## config.mk

```make
export PLATFORM = ihp-sg13g2
export DESIGN_NAME = divider_seq_core
export DESIGN_NICKNAME = d
export VERILOG_FILES = /design/src/rtl/divider_pkg.sv /design/src/rtl/divider_step.sv /design/src/rtl/divider_seq_core.sv
export SDC_FILE = /design/constraint.sdc
export NUM_CORES = 1
export LEC_CHECK = 0
export BUFFER_PORTS_ARGS = -buffer_cell sg13g2_buf_2
export CORE_UTILIZATION = 25
export DETAILED_ROUTE_END_ITERATION = 12
export GPL_ROUTABILITY_DRIVEN = 0
export PLACE_DENSITY = 0.52
export SETUP_SLACK_MARGIN = 0.1
export SKIP_LAST_GASP = 1
export SLEW_MARGIN = 10
export SYNTH_ARGS = -nofsm -noshare
export SYNTH_HDL_FRONTEND = slang
export SYNTH_SLANG_ARGS = --single-unit
```

## constraint.sdc

```tcl
create_clock -name clk -period 1.6 [get_ports clk]
set_input_delay 0.08 -clock clk [delete_from_list [all_inputs] [get_ports clk]]
set_output_delay 0.08 -clock clk [all_outputs]
set_load 0.02 [all_outputs]
```

## src/rtl/divider_pkg.sv

```systemverilog
// Shared types and constants for the sequential restoring divider.
//   div_state_t    : controller states (IDLE, RUN, DONE)
//   DIV0_QUOTIENT  : all-ones quotient reported for a zero divisor; slice to WIDTH
//   div_clog2()    : bit-counter width for a given operand width
package divider_pkg;

   typedef enum logic [1:0] {
      IDLE = 2'd0,
      RUN  = 2'd1,
      DONE = 2'd2
   } div_state_t;

   localparam int DIV_MAX_WIDTH = 64;

   // Kept wide so any WIDTH up to DIV_MAX_WIDTH can take its low slice.
   localparam logic [DIV_MAX_WIDTH-1:0] DIV0_QUOTIENT = '1;

   // Counter must hold 0..w-1; never narrower than one bit.
   function automatic int div_clog2(input int w);
      return (w > 2) ? $clog2(w) : 1;
   endfunction

endpackage

```

## src/rtl/divider_step.sv

```systemverilog
// One restoring-division step, purely combinational.
//   r       in  WIDTH  current partial remainder (always < divisor, so WIDTH bits suffice)
//   bit_in  in  1      next dividend bit shifted in from the quotient register
//   divisor in  WIDTH  divisor
//   r_next  out WIDTH  partial remainder after the trial subtraction
//   q_bit   out 1      quotient bit produced by this step
module divider_step
   import divider_pkg::*;
#(
   parameter int WIDTH = 8
) (
   input  logic [WIDTH-1:0] r,
   input  logic             bit_in,
   input  logic [WIDTH-1:0] divisor,
   output logic [WIDTH-1:0] r_next,
   output logic             q_bit
);

   logic [WIDTH:0] r_shift;
   logic [WIDTH:0] divisor_ext;

   assign r_shift     = {r, bit_in};
   assign divisor_ext = {1'b0, divisor};

   always_comb begin
      r_next = r_shift[WIDTH-1:0];
      q_bit  = 1'b0;
      if (r_shift >= divisor_ext) begin
         // Result is below divisor, so the dropped top bit is zero.
         r_next = WIDTH'(r_shift - divisor_ext);
         q_bit  = 1'b1;
      end
   end

endmodule

```

## src/rtl/divider_seq_core.sv

```systemverilog
// Multi-cycle unsigned restoring divider, one quotient bit per clock.
//   clk, rst               clock, synchronous active-high reset
//   in_valid/in_ready      operand handshake; dividend/divisor sampled on acceptance
//   out_valid/out_ready    result handshake; quotient/remainder/div_by_zero held while stalled
//   busy                   high whenever an operation is in flight or waiting to be taken
//
// state | meaning
// ------+-----------------------------------------------------------
// IDLE  | waiting for operands, in_ready high
// RUN   | shifting out one quotient bit per clock, WIDTH clocks total
// DONE  | result valid, waiting for out_ready
module divider_seq_core
   import divider_pkg::*;
#(
   parameter int WIDTH = 8
) (
   input  logic             clk,
   input  logic             rst,
   input  logic             in_valid,
   output logic             in_ready,
   input  logic [WIDTH-1:0] dividend,
   input  logic [WIDTH-1:0] divisor,
   output logic             out_valid,
   input  logic             out_ready,
   output logic [WIDTH-1:0] quotient,
   output logic [WIDTH-1:0] remainder,
   output logic             div_by_zero,
   output logic             busy
);

   localparam int CNT_W = div_clog2(WIDTH);
   localparam logic [CNT_W-1:0] CNT_LAST = CNT_W'(WIDTH - 1);

   div_state_t       state;
   logic [WIDTH-1:0] q_reg;
   logic [WIDTH-1:0] r_reg;
   logic [WIDTH-1:0] divisor_reg;
   logic [CNT_W-1:0] count;
   logic [WIDTH-1:0] r_next;
   logic             q_bit;

   divider_step #(.WIDTH(WIDTH)) u_step (
      .r       (r_reg),
      .bit_in  (q_reg[WIDTH-1]),
      .divisor (divisor_reg),
      .r_next  (r_next),
      .q_bit   (q_bit)
   );

   assign in_ready  = (state == IDLE) && !rst;
   assign busy      = (state != IDLE);
   assign quotient  = q_reg;
   assign remainder = r_reg;

   always_ff @(posedge clk) begin
      if (rst) begin
         state       <= IDLE;
         q_reg       <= '0;
         r_reg       <= '0;
         divisor_reg <= '0;
         count       <= '0;
         out_valid   <= 1'b0;
         div_by_zero <= 1'b0;
      end else begin
         case (state)
            IDLE: begin
               if (in_valid) begin
                  divisor_reg <= divisor;
                  count       <= '0;
                  if (divisor == '0) begin
                     // Zero divisor skips RUN entirely.
                     q_reg       <= DIV0_QUOTIENT[WIDTH-1:0];
                     r_reg       <= dividend;
                     div_by_zero <= 1'b1;
                     out_valid   <= 1'b1;
                     state       <= DONE;
                  end else begin
                     q_reg       <= dividend;
                     r_reg       <= '0;
                     div_by_zero <= 1'b0;
                     state       <= RUN;
                  end
               end
            end
            RUN: begin
               // Quotient register doubles as the dividend shifter.
               r_reg <= r_next;
               q_reg <= {q_reg[WIDTH-2:0], q_bit};
               count <= count + CNT_W'(1);
               if (count == CNT_LAST) begin
                  out_valid <= 1'b1;
                  state     <= DONE;
               end
            end
            DONE: begin
               if (out_ready) begin
                  out_valid <= 1'b0;
                  state     <= IDLE;
               end
            end
            default: begin
               out_valid <= 1'b0;
               state     <= IDLE;
            end
         endcase
      end
   end

endmodule
```

-- After elaboration in Yosys (flattened, before gate mapping)
Index checks and enable logic that the tools add are counted.
- bits in registers: 31
- bits in latches: 0
- bits in writable memories: 0
- memory bits (read-only): 0
- input bits: 20
- output and inout bits: 20
- logic and storage cells: 48
- memories: 0
- add/subtract/negate cells: 2
- multipliers: 0
- divide/modulo/power cells: 0
- order comparisons: 1
- equality and inequality tests: 7
- shift-type cells: 0
- muxes and demuxes: 21
- bitwise logic cells: 0
- reduce and logical (&&, ||, !) cells: 10
- operators by type and width (operator ; number):
    8-bit two-way mux ; 5
    8-bit case mux with 2 select lines ; 2
    9-bit by 8-bit >= comparator with 1-bit output ; 1
    8-bit logical NOT ; 1
    2-bit two-way mux ; 4
    8-bit subtractor ; 1
    1-bit two-way mux ; 6
    2-bit inequality test, second input constant ; 3
    2-bit case mux with 3 select lines ; 1
    3-bit case mux with 2 select lines ; 1
    2-bit AND reduction ; 2
    4-bit AND reduction ; 1
    2-bit nonzero test ; 2
    3-bit by 1-bit adder with 3-bit output, second input constant ; 1
    3-bit == test, second input constant ; 1
    3-bit two-way mux ; 1
    1-bit case mux with 3 select lines ; 1
    3-bit AND reduction ; 1
    2-bit by 1-bit == test with 1-bit output, second input constant ; 1
    2-bit == test, second input constant ; 1
    2-bit logical NOT ; 1
    2-bit by 1-bit inequality test with 1-bit output, second input constant ; 1
    1-bit logical AND ; 1
    1-bit logical NOT ; 1

-- Longest topological paths before layout
Gate-level depths: netlist of run 1.
- depth in word-level cells: 4
- gate-level depth with buffers: 8
- gate-level depth less buffers: 7

-- By module
Synthesis of run 1 repeated with hierarchy kept, for this count alone.
- cells, all modules: 262
- area total of the unflattened synthesis: 3839.1 um^2
- by module, submodules not included (module ; times used ; cells an instance ; area an instance (um^2) ; sequential area each (um^2)):
    divider_seq_core ; 1 ; 185 ; 3049.9 ; 1518.7
    divider_step ; 1 ; 77 ; 789.2 ; 0.0

-- Worst setup path after synthesis of run 1
No wires, ideal clock.
- path type: register to register
- from: register r_reg[1] (netlist: remainder[1])
- to: register r_reg[2] (netlist: remainder[2])
- library setup time: 0.119 ns
- arrival: 1.228 ns
- required time: 1.481 ns
- setup slack: 0.253 ns
- cell stages (with the launch flop): 8
- path buffers: 0
- clock period less this slack: 1.347 ns
- cells stage by stage: dfrbpq_1 > inv_1 > a221oi_1 > or3_1 > a22oi_1 > a221oi_1 > mux2_1 > or2_1
- word-level cells in the longest chain between the ends: 3
- elaborated cells on any way between the ends: 4
- classes of those cells: 1 x add/sub; 1 x order compare; 2 x mux
- ends and longest elaborated chain (what ; RTL line ; source):
    start: declaration ; divider_seq_core.sv:36 ; logic [WIDTH-1:0] r_reg;
    start signal: assignment ; divider_seq_core.sv:73 ; r_reg <= dividend;
    start signal: assignment ; divider_seq_core.sv:87 ; r_reg <= r_next;
    8-bit subtractor or 9-bit by 8-bit >= comparator with 1-bit output (tied branches) ; divider_step.sv:30, divider_step.sv:28 ;
    8-bit two-way mux (*) ; divider_step.sv:28 ; if (r_shift >= divisor_ext) begin
    8-bit case mux with 2 select lines (*) ; divider_seq_core.sv:65 ; case (state)
Every way passes the cells marked *; elsewhere a longest branch is shown, timed or not.
A chain may end at the register's enable or synchronous reset.

-- Final worst setup path of run 1
- from: register divisor_reg[1]
- to: register r_reg[4] (netlist: remainder[4])
- word-level cells in the longest chain between the ends: 3
- elaborated cells on any way between the ends: 4
- classes of those cells: 1 x add/sub; 1 x order compare; 2 x mux
- ends and longest elaborated chain (what ; RTL line ; source):
    start: declaration ; divider_seq_core.sv:37 ; logic [WIDTH-1:0] divisor_reg;
    start signal: assignment ; divider_seq_core.sv:68 ; divisor_reg <= divisor;
    8-bit subtractor or 9-bit by 8-bit >= comparator with 1-bit output (tied branches) ; divider_step.sv:30, divider_step.sv:28 ;
    8-bit two-way mux (*) ; divider_step.sv:28 ;
    8-bit case mux with 2 select lines (*) ; divider_seq_core.sv:65 ;
Marked as above.

==> impl_metrics.toml, run 1 <==
[timing]
rsz0062_at_grt = "true"
max_slew_margin = 0.864
skew_ns = 0.0100
setup_viol = 0
fmax_mhz = 677
slew_viol_final = 0
tns_ns = 0
min_period_over_period = 0.923
fanout_violations = 0
finalHoldViolCount = 0
worst_slew_pin_slew_ns = 0.340
period_needed_ns = 1.48

[pwr]
p_clk_frac = 0.209
seqPwrFrac = 0.577
p_sw_mw = 0.481
swShare = 0.243
worst_ir_drop_vdd_v = 0.00334
power.internal_mw = 1.50
power_density_nw_per_um2 = 410
power.leakage_nw = 652
comb_power_share = 0.213

[clocking]
numCtsBuffers = 9
cts_sinks = 31
ctsHtreeMaxLevel = 3
clkLatencyLatePin_ns = 0.23
cts.clk_slew.worst_paths_ns = 0.05
clk_path_buf_depth = 2
ctsRootBufferMaster = "buf_4"
cts_tree = "built"

[die]
dieWidth_um = 161
start_util = 0.261
num_rows = 32
dieHeight_um = 161
design.core.area_um2 = 15200
boundaryPins = 40
die-area_um2 = 25800
taps = 0

[routing]
wirelength_um = 9730
drtIter0Drc = 111
drc = 0
first_pass_iters = 4
antenna_left = 0
wl_per_cell_um = 24.8
vias_per_cell = 5.86
via_count = 2299

[hold_path]
hold_class = "input port to register"

[critical_path]
cp-start-kind = "register"
end_kind = "register"
critical_path_class = "register to register"
cp_max_fo = 6
arrival_ns = 1.58
path_cells = "nand2b_1 > a221oi_1 > or3_1 > a22oi_1 > buf_2 > a221oi_1 > mux2_1 > o21ai_1"
cpMostUsedCell = "a221oi_1"
max_stage_delay_ns = 0.23
worstPathRequired_ns = 1.70
crit_slowest_cell = "dfrbpq_1"

[global_route]
overflow = 0
grt_pass1_wl_um = 15500
grt_usage = 0.0535
grt_start_max_net_pins = 9
grt_pass1_vias = 2397
antenna_found_initial = 0

[synthesis]
syn_area_per_cell_um2 = 13.6
synth_area_leader_cell = "dfrbpq_1"
ys_warn_count = 1
synth_area_leaders = "dfrbpq_1, a21oi_1, nand2_1, a221oi_1, o21ai_1"
synth_top_area_share = 0.384
synthCells = 291
seq_area_frac_synth = 0.384
yosys.cell_types.count = 30
ys_ff_latch = 31
syn_area_um2 = 3950

[layout]
n_antenna_cell = 0
syn_to_final_growth_pct = 22.5
final_util = 0.319
final_nets = 413
final_cell_mix = "buf_2, nand2_1, a21oi_1"
final_common_cell = "buf_2"
drive_gt1_frac = 0.163

[outcome]
status = "completed"

[flow_run]
cap_violations = 0

[place]
io_buffers = 39
dp_hpwl_um = 7810
Yosys cell counts:
library cell	count
tiehi	1
xnor2_1	2
and3_1	1
nor4_1	4
and2_1	6
nor2b_2	1
or2_1	2
buf_1	13
mux4_1	1
nand2_1	41
or2_2	1
inv_1	20
nand3b_1	2
or3_1	5
a221oi_1	17
o21ai_1	23
a21o_1	3
nor3_1	7
a21oi_1	34
nand4_1	4
a22oi_1	5
mux2_1	7
nor2b_1	15
buf_4	2
xor2_1	1
nor2_1	27
nand2b_1	10
nor4_2	1
nand3_1	4
dfrbpq_1	31
routing by layer:
| metal | track usage | wire length, um | up-vias | part of all wire |
|---|---|---|---|---|
| Metal1 | - | - | 1217 | - |
| Metal2 | 0.138 | 5140 | 1033 | 0.53 |
| Metal3 | 0.0821 | 4200 | 49 | 0.43 |
| Metal4 | 0 | 383 | 0 | 0.039 |
| Metal5 | 0 | 0 | - | 0 |
what timing repair did:
action                                  in CTS  in global routing
setup buffers                                0                  6
hold buffers                                 0                  0
hold endpoints to repair                     0                  0
endpoints found under the setup margin       0                 12
gates resized for setup                      0                  7
power by group through the flow:
stage	sequential, mW	combinational, mW	clock [mW]
after floorplan	1.16	0.257	0
after global routing	1.15	0.472	0.463
after CTS	1.14	0.407	0.428
after global placement	1.15	0.402	0
after detailed placement	1.15	0.405	0
final	1.14	0.423	0.415
worst paths after layout:
path	slack [ns]	end	cells past startpoint	startpoint
max	0.12	remainder[4]	8	divisor_reg[1]
min	0.03	divisor_reg[5]	3	divisor[5]
max reg2reg	0.12	remainder[4]	8	divisor_reg[1]
min reg2reg	0.31	div_by_zero	2	div_by_zero
cell type report:
class	instances	area, um^2
fill	1067	10300
multi-input combinational	224	2200
sequential	31	1520
timing repair buffer	76	640
tie	31	225
clock buffer	9	131
inverter	20	109
clock inverter	1	5.44
critical path: cells and delay by family, from the launching register on:
family	cells	cell delay (ns)
buffers and inverters	1	0.12
and+or+nand+nor	2	0.25
DFF	1	0.23
muxes	1	0.21
AOI/OAI and AO/OA	4	0.55
cells by family (layout without fill, tap and decap cells):
| logic type | count (synthesis) | after routing | share of synthesized area |
|---|---|---|---|
| muxes | 8 | 8 | 0.0418 |
| xor gates and xnor gates | 3 | 3 | 0.0110 |
| AOI/OAI and AO/OA | 82 | 82 | 0.217 |
| other | 1 | 31 | 0.00184 |
| and+or+nand+nor | 131 | 131 | 0.285 |
| DFF | 31 | 31 | 0.384 |
| buffers and inverters | 35 | 106 | 0.0588 |
metrics by stage:
step           hold WS [ns]  area (um^2)  total power [mW]  instances  setup WS (ns)
2_1_floorplan         0.186         4170              1.42        321          0.253
3_3_place_gp          0.262         4630              1.55        376          0.161
3_5_place_dp          0.265         4630              1.56        376          0.118
4_1_cts              0.0201         4770              1.98        386          0.100
5_1_grt             0.00758         4840              2.09        392         0.0269
6_report             0.0294         4840              1.98        392          0.124
Power figures use the tool's default switching activity.
==> run 2, diff against run 1 <==
--- a/config.mk
+++ b/config.mk
@@ -6,10 +6,10 @@
 export NUM_CORES = 1
 export LEC_CHECK = 0
 export BUFFER_PORTS_ARGS = -buffer_cell sg13g2_buf_2
-export CORE_UTILIZATION = 25
+export CORE_UTILIZATION = 57
 export DETAILED_ROUTE_END_ITERATION = 12
 export GPL_ROUTABILITY_DRIVEN = 0
-export PLACE_DENSITY = 0.52
+export PLACE_DENSITY = 0.92
 export SETUP_SLACK_MARGIN = 0.1
 export SKIP_LAST_GASP = 1
 export SLEW_MARGIN = 10
==> impl_metrics.toml, run 2 (same netlist as run 1, synthesis figures left out) <==
[pwr]
seqPwrFrac = 0.587
p_clk_frac = 0.200
swShare = 0.236
power_density_nw_per_um2 = 410
power.internal_mw = 1.49
comb_power_share = 0.212
p_sw_mw = 0.461
worst_ir_drop_vdd_v = 0.00437
power.leakage_nw = 135

[routing]
via_count = 2389
metal4WireLength_um = 647
drc = 0
first_pass_iters = 4
drtIter0Drc = 225
wirelength_um = 8820
wl_per_cell_um = 23.0
wl_metal2_um = 4800
vias_per_cell = 6.24
antenna_left = 0
dr_wl_metal3_um = 3360

[global_route]
grt_usage = 0.0870
grt_start_max_net_pins = 9
antenna_found_initial = 0
grt_pass1_vias = 2258
grt_pass1_wl_um = 13700
overflow = 0

[die]
die-area_um2 = 14000
taps = 0
start_util = 0.603
boundaryPins = 40
dieWidth_um = 118
dieHeight_um = 118
num_rows = 21
design.core.area_um2 = 6550

[timing]
min_period_over_period = 0.914
rsz0062_at_grt = "false"
setup_viol = 0
tns_ns = 0
period_needed_ns = 1.46
whs_ns = 0.0375
slew_viol_final = 0
fanout_violations = 0
worst_slew_pin_slew_ns = 0.346
fmax_mhz = 684
skew_ns = 0.00649
max_slew_margin = 0.862
finalHoldViolCount = 0

[layout]
syn_to_final_growth_pct = 20.8
drive_gt1_frac = 0.162
final_nets = 404
fin_area_um2 = 4770
final_cell_mix = "buf_2, nand2_1, a21oi_1"
n_antenna_cell = 0
final_common_cell = "buf_2"
fin_cells = 383

[clocking]
cts.clk_slew.worst_paths_ns = 0.04
numCtsBuffers = 9
ctsRootBufferMaster = "buf_4"
cts_tree = "built"
clkLatencyLatePin_ns = 0.22
cts_sinks = 31
clk_path_buf_depth = 2
ctsHtreeMaxLevel = 3

[place]
dp_hpwl_um = 6800
place_area_um2 = 4550
dp.cells = 365
io_buffers = 39

[critical_path]
cp-start-kind = "register"
worstPathRequired_ns = 1.68
arrival_ns = 1.54
cpMostUsedCell = "a221oi_1"
rrSetupSlack_ns = 0.14
cp_max_fo = 6
end_kind = "register"
crit_slowest_cell = "dfrbpq_1"
max_stage_delay_ns = 0.24
path_cells = "inv_2 > a221oi_1 > or3_1 > a22oi_1 > buf_2 > a221oi_1 > mux2_1 > o21ai_1"
critical_path_class = "register to register"

[hold_path]
hold_class = "input port to register"

[outcome]
status = "completed"

[flow_run]
cap_violations = 0
[run 2: changes by cell type in the layout (fill, tap and decap cells not counted)]
| cell | before | now |
|---|---|---|
| nor4_1 | 4 | 3 |
| nand2_2 | 1 | 0 |
| inv_2 | 0 | 1 |
| buf_1 | 30 | 24 |
| buf_4 | 10 | 9 |
| buf_2 | 45 | 43 |
| nor4_2 | 1 | 2 |
| nand2_1 | 40 | 41 |
| inv_1 | 21 | 20 |
[run 2: path summary, 6_finish.rpt]
check                                       to          from  cells after the start
worst max-delay path              remainder[4]  remainder[1]                      8
worst min-delay path            divisor_reg[4]    divisor[4]                      3
worst max register to register    remainder[4]  remainder[1]                      8
worst min register to register       out_valid     out_valid                      2
[run 2: cell type report]
| cell class | instances | area, um^2 |
|---|---|---|
| inverters | 20 | 111 |
| flip-flops and latches | 31 | 1520 |
| tie cells | 31 | 225 |
| fillers | 324 | 1780 |
| clock inverters | 1 | 5.44 |
| repair buffers | 67 | 564 |
| clock buffers | 9 | 131 |
| multi-input cells | 224 | 2210 |
[run 2: per-stage QoR]
step | setup WS (ns) | utilization | power [mW]
floorplan | 0.253 | - | 1.42
global route | 0.0340 | 0.728 | 2.04
detailed placement | 0.155 | 0.694 | 1.54
finish | 0.137 | 0.728 | 1.96
global placement | 0.198 | 0.694 | 1.52
CTS | 0.142 | 0.715 | 1.93
[run 2: what timing repair did]
item | 4_1_cts | 5_1_grt
setup buffers | 0 | 8
hold endpoints to repair | 0 | 0
setup endpoints to repair | 0 | 8
gates resized for setup | 0 | 7
hold buffers | 0 | 0
[run 2: power groups by stage]
stage	sequential, mW	combinational (mW)	clock, mW
floorplan	1.16	0.257	0
detailed placement	1.16	0.380	0
global route	1.15	0.454	0.436
finish	1.15	0.416	0.392
CTS	1.15	0.383	0.399
global placement	1.15	0.368	0
[run 2: worst max-delay path, delay by kind of cell, from the launching register on]
kind                   cells  cell delay, ns
AO/OA/AOI/OAI              4            0.53
buffers and inverters      2            0.20
AND/OR/NAND/NOR            1            0.15
flip-flops                 1            0.24
multiplexers               1            0.21
[run 2: metal layers]
layer,share of wire,global-route usage,up-vias
Metal1,-,-,1199
Metal2,0.54,0.240,1063
Metal3,0.38,0.122,123
Metal4,0.073,0.00102,4
Metal5,0.0014,0,-
==> run 3, diff against run 2 <==
--- a/config.mk
+++ b/config.mk
@@ -5,11 +5,13 @@
 export SDC_FILE = /design/constraint.sdc
 export NUM_CORES = 1
 export LEC_CHECK = 0
+export ABC_AREA = 1
 export BUFFER_PORTS_ARGS = -buffer_cell sg13g2_buf_2
-export CORE_UTILIZATION = 57
+export CORE_UTILIZATION = 55
+export CTS_BUF_LIST = sg13g2_buf_16
 export DETAILED_ROUTE_END_ITERATION = 12
 export GPL_ROUTABILITY_DRIVEN = 0
-export PLACE_DENSITY = 0.92
+export PLACE_DENSITY = 0.8
 export SETUP_SLACK_MARGIN = 0.1
 export SKIP_LAST_GASP = 1
 export SLEW_MARGIN = 10
==> impl_metrics.toml, run 3 <==
[outcome]
status = "completed"

[place]
dp.cells = 301
io_buffers = 39
dp_hpwl_um = 5010

[layout]
n_antenna_cell = 0
final_nets = 355
syn_to_final_growth_pct = 37.2
drive_gt1_frac = 0.213
final_cell_mix = "a21oi_1, buf_2, o21ai_1"
final_util = 0.774
fin_cells = 334
final_common_cell = "a21oi_1"

[synthesis]
synthMuxAreaShare = 0
synth_top_area_share = 0.464
synthTopCellsByCount = "a21oi_1, o21ai_1, dfrbpq_1"
syn_area_per_cell_um2 = 14.4
synthSimpleGateAreaFrac = 0.159
synth-xor-area-share = 0.0488
seq_area_frac_synth = 0.464
synthCells = 228
ys_warn_count = 1
syn_area_um2 = 3270
synth_comb_area_leader = "compound AO/OA/AOI/OAI gates"
synth_area_leader_cell = "dfrbpq_1"
synth_area_leaders = "dfrbpq_1, a21oi_1, o21ai_1, xnor2_1, nor2_1"
yosysMostFrequentCell = "a21oi_1"
yosys.cell_types.count = 24
synth_ff_type = "dfrbpq_1"
ys_ff_latch = 31
synth-compound-area-share = 0.256

[die]
start_util = 0.564
boundaryPins = 40
num_rows = 20
die-area_um2 = 12600
dieWidth_um = 112
dieHeight_um = 112
design.core.area_um2 = 5810
taps = 0

[critical_path]
crit_slowest_cell = "dfrbpq_1"
cp_max_fo = 3
r2r_start = "divisor_reg[1]"
path_buf_inv = 18
path_cells = "inv_2 > buf_1 > buf_1 > buf_1 > buf_1 > buf_1 > buf_1 > buf_1 > buf_1 > buf_1 > buf_1 > buf_1 > buf_1 > buf_1 > buf_1 > buf_1 > buf_1 > buf_1 > a21oi_1"
path_delay_family = "buffers and inverters"
worstPathRequired_ns = 1.63
timing.rr.end = "divisor_reg[1]"
cpMostUsedCell = "buf_1"
max_stage_delay_ns = 0.17
cp-start-kind = "register"
arrival_ns = 1.59
rrSetupSlack_ns = 0.05
cp.depth = 19
critical_path_class = "register to register"
rr_worst_depth = 19
end_kind = "register"

[pwr]
power.leakage_nw = 113
total_power_mw = 2.83
worst_ir_drop_vdd_v = 0.0118
power_density_nw_per_um2 = 631

[routing]
dr_wl_metal3_um = 2830
drtIter0Drc = 58
drc = 0
wirelength_um = 6790
via_count = 1793
first_pass_iters = 4
vias_per_cell = 5.37
metal4WireLength_um = 161
antenna_left = 0
wl_per_cell_um = 20.3
wl_metal2_um = 3790

[clocking]
cts_sinks = 31
cts.clk_slew.worst_paths_ns = 0.02
clkLatencyLatePin_ns = 0.16
cts_tree = "built"
numCtsBuffers = 9
clk_path_buf_depth = 2
ctsHtreeMaxLevel = 3
ctsRootBufferMaster = "buf_16"

[hold_path]
hold_end = "out_valid"
hold_depth = 2
min_from = "rst"
hold_class = "input port to register"

[timing]
fanout_violations = 0
rsz0062_at_grt = "true"
setup_viol = 0
slew_viol_final = 0
worst_slew_pin_slew_ns = 0.374
whs_ns = 0.107
finalHoldViolCount = 0
fmax_mhz = 644
max_slew_margin = 0.851
min_period_over_period = 0.971
skew_ns = 0.00111
period_needed_ns = 1.55

[global_route]
grt_pass1_vias = 1700
grt_usage = 0.0742
grt_pass1_wl_um = 10200
antenna_found_initial = 0
overflow = 0
grt_start_max_net_pins = 9

[flow_run]
cap_violations = 0
## run 3: cell count changes after synthesis, moves of 8 or more
cell / delta
nand2_1: -25
a221oi_1: -16
a21oi_1: +15
o21ai_1: +14
nor2_1: -10
nor2b_1: -8
xnor2_1: +8
## run 3: area by class of cell
| class | count | area (um^2) |
|---|---|---|
| timing repair buffer | 77 | 662 |
| multi-input combinational | 162 | 1530 |
| sequential | 31 | 1520 |
| tie | 31 | 225 |
| fill | 270 | 1310 |
| clock inverter | 1 | 5.44 |
| clock buffer | 9 | 408 |
| inverter | 23 | 134 |
## run 3: per-stage QoR
step	setup WS (ns)	area, um^2	setup TNS, ns
final	0.0469	4490	0
after floorplan	0.243	3490	0
after detailed placement	0.0297	3860	0
after global routing	-0.0774	4490	-0.0774
after global placement	0.0845	3860	0
after CTS	0.107	4280	0
## run 3: routing by layer
metal   part of all wire  GRT usage  up-vias
Metal3              0.42      0.112       41
Metal5            0.0019          0        -
Metal4             0.024          0        5
Metal2              0.56      0.196      775
Metal1                 -          -      972
## run 3: report_power, final
part	total (mW)	switching, mW	internal [mW]
sequential	1.20	0.0442	1.15
combinational	0.541	0.314	0.227
clock	1.09	0.279	0.816
total	2.83	0.637	2.20
## run 3: what timing repair did
action                                  CTS  global route
pin swaps                                 0             2
setup buffers                             0            23
cloned                                    0             0
gates resized for setup                   3             8
hold buffers                              0             0
endpoints found under the setup margin    5             9
## run 3: cell families after synthesis
family,after synthesis
flops,31
other cells,1
buf+inv,34
compound gates,90
xor+xnor,11
simple gates,61
## run 3: worst max path at each step
stage                               from              to  slack [ns]
after floorplan             remainder[0]    remainder[4]        0.24
final                     divisor_reg[1]  divisor_reg[1]        0.05
after global routing      divisor_reg[1]  divisor_reg[1]       -0.08
after global placement    divisor_reg[0]    remainder[3]        0.08
after CTS                 divisor_reg[0]    remainder[1]        0.11
after detailed placement  divisor_reg[0]    remainder[3]        0.03
